--- src/rtl/board_referee.sv ---
// board_referee: N x N, K-in-a-row referee. Alternating agent/player moves
// arrive over a valid/ready handshake. Illegal moves are rejected. After each
// legal move a one-cycle combinational scan looks for a win or a draw, and the
// result is held until new_game is requested.
module board_referee #(
  parameter int N     = 3,
  parameter int K     = 3,
  parameter int FIRST = 1
) (
  input  logic                          clock,
  input  logic                          reset,
  input  logic                          enable,
  input  logic                          new_game,
  input  logic                          move_valid,
  input  logic [$clog2(N*N)-1:0]        move_idx,
  output logic                          move_ready,
  output logic                          move_accept,
  output logic                          move_reject,
  output logic [1:0]                    turn,
  output logic [2*N*N-1:0]              board,
  output logic [1:0]                    outcome,
  output logic                          outcome_valid
);

  localparam int IW    = $clog2(N*N);
  localparam int CELLS = N*N;
  localparam int CW    = $clog2(N*N+1);

  localparam logic [CW-1:0] FULL_COUNT = CW'(CELLS);
  localparam logic [1:0]    FIRST_SIDE = (FIRST == 2) ? 2'b10 : 2'b01;

  typedef enum logic [1:0] {
    IDLE      = 2'd0,
    WAIT_MOVE = 2'd1,
    CHECK     = 2'd2,
    DONE      = 2'd3
  } state_t;

  state_t          state, state_n;
  logic [1:0]      cell_q [CELLS];
  logic [CW-1:0]   count_q;

  logic            in_range;
  logic [IW-1:0]   idx_safe;
  logic            legal;
  logic            win;

  logic            do_clear;
  logic            do_write;
  logic            do_reject;
  logic            do_toggle;
  logic            do_win;
  logic            do_draw;

  // Handshake legality: an out-of-range index is mapped to cell 0 before the
  // lookup, so the array is never read out of bounds.
  always_comb begin
    in_range = (32'(move_idx) < 32'(CELLS));
    idx_safe = in_range ? move_idx : '0;
    legal    = in_range && (cell_q[idx_safe] == 2'b00);
  end

  // Single-cycle scan of every run of K cells in all four directions,
  // matched against the side that just moved (turn has not toggled yet).
  always_comb begin
    logic line;
    win  = 1'b0;
    line = 1'b0;
    for (int unsigned r = 0; r < N; r++) begin
      for (int unsigned c = 0; c < N; c++) begin
        if (c + K <= N) begin
          line = 1'b1;
          for (int unsigned i = 0; i < K; i++)
            line = line & (cell_q[r*N + c + i] == turn);
          win = win | line;
        end
        if (r + K <= N) begin
          line = 1'b1;
          for (int unsigned i = 0; i < K; i++)
            line = line & (cell_q[(r + i)*N + c] == turn);
          win = win | line;
        end
        if ((r + K <= N) && (c + K <= N)) begin
          line = 1'b1;
          for (int unsigned i = 0; i < K; i++)
            line = line & (cell_q[(r + i)*N + c + i] == turn);
          win = win | line;
        end
        if ((r + K <= N) && (c + 1 >= K)) begin
          line = 1'b1;
          for (int unsigned i = 0; i < K; i++)
            line = line & (cell_q[(r + i)*N + c - i] == turn);
          win = win | line;
        end
      end
    end
  end

  // State register.
  always_ff @(posedge clock or posedge reset) begin
    if (reset) state <= IDLE;
    else       state <= state_n;
  end

  // Next-state and datapath controls; enable low outranks new_game, which
  // outranks any handshake.
  always_comb begin
    state_n   = state;
    do_clear  = 1'b0;
    do_write  = 1'b0;
    do_reject = 1'b0;
    do_toggle = 1'b0;
    do_win    = 1'b0;
    do_draw   = 1'b0;
    if (!enable) begin
      state_n  = IDLE;
      do_clear = 1'b1;
    end else if (new_game && (state != IDLE)) begin
      state_n  = WAIT_MOVE;
      do_clear = 1'b1;
    end else begin
      case (state)
        IDLE: state_n = WAIT_MOVE;
        WAIT_MOVE: begin
          if (move_valid) begin
            if (legal) begin
              do_write = 1'b1;
              state_n  = CHECK;
            end else begin
              do_reject = 1'b1;
            end
          end
        end
        CHECK: begin
          if (win) begin
            do_win  = 1'b1;
            state_n = DONE;
          end else if (count_q == FULL_COUNT) begin
            do_draw = 1'b1;
            state_n = DONE;
          end else begin
            do_toggle = 1'b1;
            state_n   = WAIT_MOVE;
          end
        end
        DONE:    state_n = DONE;
        default: state_n = IDLE;
      endcase
    end
  end

  // Board, move count, turn, outcome and the one-cycle result pulses.
  always_ff @(posedge clock or posedge reset) begin
    if (reset) begin
      cell_q      <= '{default: 2'b00};
      count_q     <= '0;
      turn        <= FIRST_SIDE;
      outcome     <= 2'b00;
      move_accept <= 1'b0;
      move_reject <= 1'b0;
    end else begin
      move_accept <= 1'b0;
      move_reject <= 1'b0;
      if (do_clear) begin
        cell_q  <= '{default: 2'b00};
        count_q <= '0;
        turn    <= FIRST_SIDE;
        outcome <= 2'b00;
      end else begin
        if (do_write) begin
          cell_q[idx_safe] <= turn;
          count_q          <= count_q + 1'b1;
          move_accept      <= 1'b1;
        end
        if (do_reject) move_reject <= 1'b1;
        if (do_toggle) turn        <= ~turn;
        if (do_win)    outcome     <= turn;
        if (do_draw)   outcome     <= 2'b11;
      end
    end
  end

  // Flatten the cell array onto the board bus and decode status outputs.
  always_comb begin
    board = '0;
    for (int unsigned i = 0; i < CELLS; i++)
      board[2*i +: 2] = cell_q[i];
    move_ready    = (state == WAIT_MOVE);
    outcome_valid = (state == DONE);
  end

endmodule
--- config.mk ---
export PLATFORM = asap7
export DESIGN_NAME = board_referee
export DESIGN_NICKNAME = d
export VERILOG_FILES = /design/src/rtl/board_referee.sv
export SDC_FILE = /design/constraint.sdc
export NUM_CORES = 1
export LEC_CHECK = 0
export ABC_AREA = 1
export BUFFER_PORTS_ARGS = -buffer_cell BUFx2_ASAP7_75t_R
export CORE_MARGIN = 3
export CORE_UTILIZATION = 50
export CORNER = BC
export CTS_CLUSTER_SIZE = 8
export DETAILED_ROUTE_END_ITERATION = 16
export PLACE_DENSITY = 0.83
export REMOVE_ABC_BUFFERS = 1
export SYNTH_ARGS = -nofsm -noshare
export SYNTH_HDL_FRONTEND = slang
export SYNTH_SLANG_ARGS = --single-unit
export TNS_END_PERCENT = 50
--- constraint.sdc ---
# times in ps, capacitances in fF
create_clock -name clock -period 190 [get_ports clock]
set_input_delay 19 -clock clock [delete_from_list [all_inputs] [get_ports clock]]
set_output_delay 19 -clock clock [all_outputs]
set_load 1 [all_outputs]
==> results of run 1 <==
-- final timing paths --
path	from	end
max	board[13]	outcome[0]
min	move_valid	move_reject
max reg2reg	board[13]	outcome[0]
min reg2reg	outcome[1]	outcome[1]
max in group asynchronous	reset	turn[0]
min in group asynchronous	reset	count_q[3]
-- report_power, final --
group	switching, mW	internal, mW
clock network	0.0761	0.0591
logic	0.111	0.0839
registers	0.00491	0.147
-- registers in the layout (all words and copies together), names as in the netlist --
signal / count
turn: 2
move_reject: 1
board: 18
move_accept: 1
state: 2
outcome: 2
count_q: 4
-- worst max-delay path, cell delays in order, from the launching register on --
cell and delay, ps:
DFFASRHQNx1 51, BUFx3 19, XNOR2x2 21, NAND2x1 11, INVx1 10, AOI22x1 9, OAI21x1 18, NOR2x1 13
NAND2x1 19, AOI21x1 13, AOI21x1 11
-- metrics by stage --
stage | cell area [um2] | power, mW
after CTS | 45.4 | 0.481
after global placement | 44.1 | 0.338
final | 46.0 | 0.482
after detailed placement | 44.1 | 0.340
after floorplan | 35.2 | 0.286
after global routing | 46.0 | 0.501
-- layout by cell type, fill, tap and decap left out --
master       count
BUFx3           49
BUFx2           41
INVx1           40
OAI21x1         39
DFFASRHQNx1     30
TIEHIx1         30
NAND2x1         24
NOR2x1          20
NAND3x1         13
AOI21x1         11
XOR2x2          11
AND3x1           9
AND2x2           9
XNOR2x2          8
NAND2x2          7
AO21x1           6
BUFx6f           6
NOR2x2           4
AOI211x1         3
AO31x2           3
INVx3            2
AND4x1           2
INVx2            2
INVx8            1
OR5x1            1
OA21x2           1
INVx5            1
AOI22x1          1
NOR3x1           1
AO21x2           1
NAND3x2          1
OR4x1            1
BUFx8            1
-- cells by family after synthesis --
family	after synthesis	share of synthesized area
DFF	30	0.324
AOI/OAI and AO/OA	65	0.225
buffers and inverters	59	0.0959
other	1	0.00124
and+or+nand+nor	92	0.267
xor gates and xnor gates	19	0.0867
-- layout make-up --
cell class	instances	area, um2	area share
sequential	30	11.4	0.247
clock buffer	6	0.539	0.0117
tie	30	1.31	0.0285
multi-input combinational	176	21.0	0.456
inverter	46	2.26	0.0491
tap	60	1.75	0.0380
timing repair buffer	91	7.79	0.169
-- repair_timing --
action / 4_1_cts / 5_1_grt
setup endpoints to repair: 27 / 28
setup buffers: 2 / 2
gates cloned: 1 / 0
endpoints found under the hold margin: 11 / 0
pin swaps: 16 / 16
hold buffers: 2 / 0
resized for setup: 7 / 9
-- per-layer routing --
layer | up-vias | part of all wire
M6 | 0 | 0
M3 | 151 | 0.50
M1 | 1037 | -
M7 | - | 0
M5 | 0 | 0.028
M2 | 1398 | 0.36
M4 | 24 | 0.10
==> out/results.tsv, run 1 <==
stage	metric	value	unit
timing	finalSetupViolCount	28	
timing	min_period	210	ps
grt	grt.total_usage	0.0470	
min_path	hold_path_depth	3	
timing	hold_viol_final	0	
detailed_routing	wl_m4	81	um
setup_path	end_kind	flip-flop	
timing	hold_ws	8.34	ps
finish	num_antenna_cells	0	
clocking	clockBufferDepth	2	
finish	synthToLayoutAreaGrowth	30.9	%
yosys	synthTopCellsByCount	INVx1, OAI21x1, DFFASRHQNx1	
finish	drive_gt1_frac	0.391	
floorplan	std_cell_rows	30	
yosys	synth.most_common_cell	INVx1	
power	ir_drop	0.00339	V
floorplan	die_h	14.4	um
detailed_routing	wl	782	um
timing	fin_worst_skew	2.75	ps
detailed_routing	post_drt_wl_per_cell	1.78	um
yosys	synth-main-ff-cell	DFFASRHQNx1	
setup_path	reg2reg_slack	-20	ps
run	max-cap-violations	0	
placed_design	hpwl	650	um
setup_path	cp_data_required_time	213	ps
yosys	ys_types	29	
power	cellPowerDensity	10500	mW/mm2
yosys	yosysTopAreaCellShare	0.324	
clocking	root_buffer	BUFx2	
yosys	synth.avg_cell_area	0.132	um2
setup_path	arrival	233	ps
floorplan	initial_core_util	0.522	
yosys	synth_area	35.1	um2
clocking	numClockSinks	30	
grt	m2_usage	0.0976	
yosys	ys_ff_latch	30	
detailed_routing	ant_nets	0	
placed_design	gp_congestion	0.571	
grt	first_global_vias	2629	
run_status	outcome	finished, violations left	
clocking	clock_latency	36	ps
grt	grt_use_m3	0.0979	
grt	grt_max_degree	16	
timing	max_slew_margin	0.790	
timing	drv_slew	0	
yosys	synth.largest_area_cell	DFFASRHQNx1	
setup_path	rr_worst_depth	10	
detailed_routing	num_vias	2610	
timing	max_freq	4750	MHz
clocking	tritoncts	built	
yosys	synth_async_sr_flop_share	1.00	
detailed_routing	drcViolationCount	0	
floorplan	fp.dieW	14.4	um
timing	grt_setup_unrepaired	yes	
grt	grt_overflow_total	0	
timing	final.setup.tns	-334	ps
min_path	hold_class	primary input to flip-flop	
yosys	yosysWarnings	1	
grt	grt_util_m4	0.0210	
setup_path	cp-start-kind	flip-flop	
clocking	path_clk_slew	20	ps
floorplan	die_area	207	um2
finish	final_cells	439	
finish	utilization	0.683	
finish	nFillCells	375	
finish	layout.nets	389	
detailed_routing	viasPerCell	5.95	
floorplan	pin_count	35	
floorplan	design.core.area	67.4	um2
timing	finalCritPeriodShare	1.11	
run_status	violations	setup timing	
timing	worstMarginPinSlew	67.1	ps
setup_path	criticalPathCategory	flip-flop to flip-flop	
clocking	cts_max_level	2	
placed_design	dp.cells	426	
yosys	netlist_instances	266	
placed_design	dp_slack	-18.4	ps
clocking	numCtsBuffers	5	
detailed_routing	dr.pass1.iters	4	
grt	grt_pass1_wl	1.28	mm
setup_path	crit_fanout	3	
power	p_leak	27.5	nW
grt	grt_busiest_layer	M3	
detailed_routing	drtIter0Drc	30	
detailed_routing	drt-m2-wl	284	um
yosys	synth_area_leaders	DFFASRHQNx1, OAI21x1, NAND2x1	
yosys	ys_seq_area_frac	0.324	
placed_design	io_buffers	34	
timing	setup_ws	-20.5	ps
detailed_routing	wl_m3	394	um
Power figures use the tool's default switching activity.
==> run 2, diff against run 1 <==
Settings changed: ABC_AREA 1 to unset, ABC_CLOCK_PERIOD_IN_PS set to 190, PLACE_DENSITY 0.83 to 0.87.
==> run 2 against run 1 <==
The flow still finishes with violations (setup timing); utilization up 1.4 points; maximum frequency down 1.5%; sequential cell count unchanged; count of clock-buffer cells in the layout increased by 1; largest cell class unchanged.
==> out/results.tsv, run 2 <==
stage	metric	value	unit	change
finish	layout_common_cells	BUFx3, BUFx2, INVx1		unchanged
timing	worstMarginPinSlew	86.9	ps	was 67.1 ps
timing	max_slew_margin	0.729		was 0.790
finish	layout.nets	370		was 389
floorplan	die_h	14.3	um	was 14.4 um
grt	first_global_vias	2682		was 2629
timing	finalCritPeriodShare	1.12		was 1.11
yosys	synthTopCellsByCount	INVx1, DFFASRHQNx1, OR3x1		was INVx1, OAI21x1, DFFASRHQNx1
finish	drive_gt1_frac	0.436		was 0.391
run_status	violations	setup timing		unchanged
yosys	yosysWarnings	1		unchanged
clocking	numClockSinks	30		unchanged
finish	num_antenna_cells	0		unchanged
detailed_routing	num_vias	2901		was 2610
setup_path	endpoint	turn[1]		was outcome[0]
timing	grt_setup_unrepaired	yes		unchanged
grt	grt_overflow_total	0		unchanged
finish	nFillCells	294		was 375
detailed_routing	drtIter0Drc	86		was 30
setup_path	crit_fanout	6		was 3
placed_design	dp.cells	404		was 426
clocking	clock_latency	39	ps	was 36 ps
timing	hold_ws	3.79	ps	was 8.34 ps
floorplan	pin_count	35		unchanged
run	max-cap-violations	0		unchanged
yosys	synth.most_common_cell	INVx1		unchanged
placed_design	io_buffers	34		unchanged
timing	min_period	214	ps	was 210 ps
timing	fin_worst_skew	3.88	ps	was 2.75 ps
setup_path	reg2reg_slack	-24	ps	was -20 ps
finish	largest_register_ffs	18		unchanged
finish	layout_commonest_cell	BUFx3		unchanged
detailed_routing	post_drt_wl_per_cell	2.09	um	was 1.78 um
setup_path	rr_endpoint	turn[1]		was outcome[0]
yosys	ys_ff_latch	30		unchanged
setup_path	cp-start-kind	flip-flop		unchanged
finish	synthToLayoutAreaGrowth	31.0	%	was 30.9%
clocking	root_buffer	BUFx2		unchanged
floorplan	fp.dieW	14.3	um	was 14.4 um
detailed_routing	wl	876	um	was 782 um
timing	finalSetupViolCount	25		was 28
floorplan	design.core.area	64.3	um2	was 67.4 um2
setup_path	cp_data_required_time	219	ps	was 213 ps
clocking	numCtsBuffers	5		unchanged
timing	drv_slew	0		unchanged
yosys	synth_area_leaders	DFFASRHQNx1, NAND3x1, OAI22x1		was DFFASRHQNx1, OAI21x1, NAND2x1
yosys	ys_seq_area_frac	0.333		was 0.324
yosys	synth-main-ff-cell	DFFASRHQNx1		unchanged
grt	grt_pass1_wl	1.36	mm	was 1.28 mm
yosys	synth_async_sr_flop_share	1.00		unchanged
setup_path	criticalPathCategory	flip-flop to flip-flop		unchanged
yosys	synth.largest_area_cell	DFFASRHQNx1		unchanged
yosys	synth_area	34.2	um2	was 35.1 um2
setup_path	rr_worst_depth	7		was 10
detailed_routing	viasPerCell	6.91		was 5.95
yosys	netlist_instances	250		was 266
clocking	tritoncts	built		unchanged
timing	setup_ws	-23.6	ps	was -20.5 ps
grt	grt_max_degree	26		was 16
yosys	ys_types	36		was 29
setup_path	timing.rr.start	turn[1]		was board[13]
floorplan	initial_core_util	0.532		was 0.522
finish	utilization	0.696		was 0.683
floorplan	std_cell_rows	29		was 30
setup_path	crit_path_start	turn[1]		was board[13]
detailed_routing	drcViolationCount	0		unchanged
clocking	clockBufferDepth	2		unchanged
power	ir_drop	0.00217	V	was 0.00339 V
placed_design	gp_congestion	0.546		was 0.571
detailed_routing	dr.pass1.iters	4		unchanged
min_path	hold_path_depth	3		unchanged
placed_design	hpwl	663	um	was 650 um
setup_path	end_kind	flip-flop		unchanged
clocking	path_clk_slew	25	ps	was 20 ps
min_path	hold_class	primary input to flip-flop		unchanged
yosys	yosysTopAreaCellShare	0.333		was 0.324
yosys	synth.avg_cell_area	0.137	um2	was 0.132 um2
power	p_leak	29.4	nW	was 27.5 nW
detailed_routing	ant_nets	0		unchanged
timing	max_freq	4680	MHz	was 4750 MHz
floorplan	die_area	203	um2	was 207 um2
finish	final_cells	420		was 439
setup_path	arrival	243	ps	was 233 ps
timing	hold_viol_final	0		unchanged
clocking	cts_max_level	2		unchanged
power	cellPowerDensity	8900	mW/mm2	was 10500 mW/mm2
grt	grt.total_usage	0.0508		was 0.0470
run_status	outcome	finished, violations left		unchanged
==> run 2: cell types whose count changed after synthesis, sizes merged, moves of 13 or more <==
cell,delta
NOR2,-20
NAND2,-20
OAI22,+16
OAI21,-37
OR3,+25
BUF,+13
==> run 2: layout make-up <==
class,instances,area (um2),area share
well taps,58,1.69,0.0378
clock buffers,7,0.773,0.0173
multi-input cells,156,18.9,0.423
inverters,37,1.65,0.0368
clock inverters,1,0.0875,0.00196
tie cells,30,1.31,0.0293
repair buffers,101,8.92,0.199
flip-flops and latches,30,11.4,0.254
==> run 2: worst min path at each step <==
stage / startpoint / end
global route: move_idx[0] / board[13]
CTS: move_idx[0] / board[13]
floorplan: enable / state[1]
finish: move_idx[0] / board[13]
detailed placement: reset / board[10]
global placement: reset / board[10]
==> run 2: where the power goes <==
group	leakage (nW)	total (mW)	switching, mW	internal (mW)
clock	0.663	0.189	0.0913	0.0976
sequential	3.03	0.134	0.000642	0.133
combinational	25.7	0.0752	0.0465	0.0286
==> run 2: critical path: stages, from the launching register on <==
cell         delay, ps
DFFASRHQNx1         56
BUFx3               24
OR3x1               14
AO22x2              20
AO221x1             19
AND5x1              32
XNOR2x2             23
AND2x2              14
==> run 2: per-layer routing <==
layer | vias to the layer above | wire length [um] | share of wire | global-route usage
M2 | 1558 | 261 | 0.30 | 0.0982
M3 | 245 | 468 | 0.53 | 0.112
M4 | 30 | 126 | 0.14 | 0.0229
M1 | 1068 | - | - | -
M5 | 0 | 19 | 0.022 | 0.0110
M7 | - | 0 | 0 | 0
M6 | 0 | 0 | 0 | 0
==> run 2: metrics by stage <==
stage | setup WS, ps | cell area (um2) | power [mW] | TNS (ps)
final | -23.6 | 44.7 | 0.398 | -364
after global routing | -25.7 | 44.7 | 0.411 | -451
after CTS | -21.9 | 44.6 | 0.397 | -342
after detailed placement | -24.3 | 42.9 | 0.210 | -306
after global placement | -19.5 | 42.9 | 0.209 | -269
after floorplan | -72.5 | 33.1 | 0.182 | -890
==> run 2: kinds of logic (layout without fill, tap and decap cells) <==
| logic type | after synthesis | in the layout | synth area share |
|---|---|---|---|
| xor gates and xnor gates | 7 | 7 | 0.0329 |
| buffers and inverters | 63 | 146 | 0.115 |
| DFF | 30 | 30 | 0.333 |
| AOI/OAI and AO/OA | 52 | 52 | 0.214 |
| other | 1 | 30 | 0.00128 |
| and+or+nand+nor | 97 | 97 | 0.303 |
==> run 2: what timing repair did <==
item / in CTS / in global routing
setup endpoints to repair: 25 / 25
endpoints found under the hold margin: 14 / 0
gates cloned: 2 / 0
pin swaps: 30 / 9
hold buffers: 2 / 0
gates resized for setup: 15 / 1
setup buffers: 2 / 2
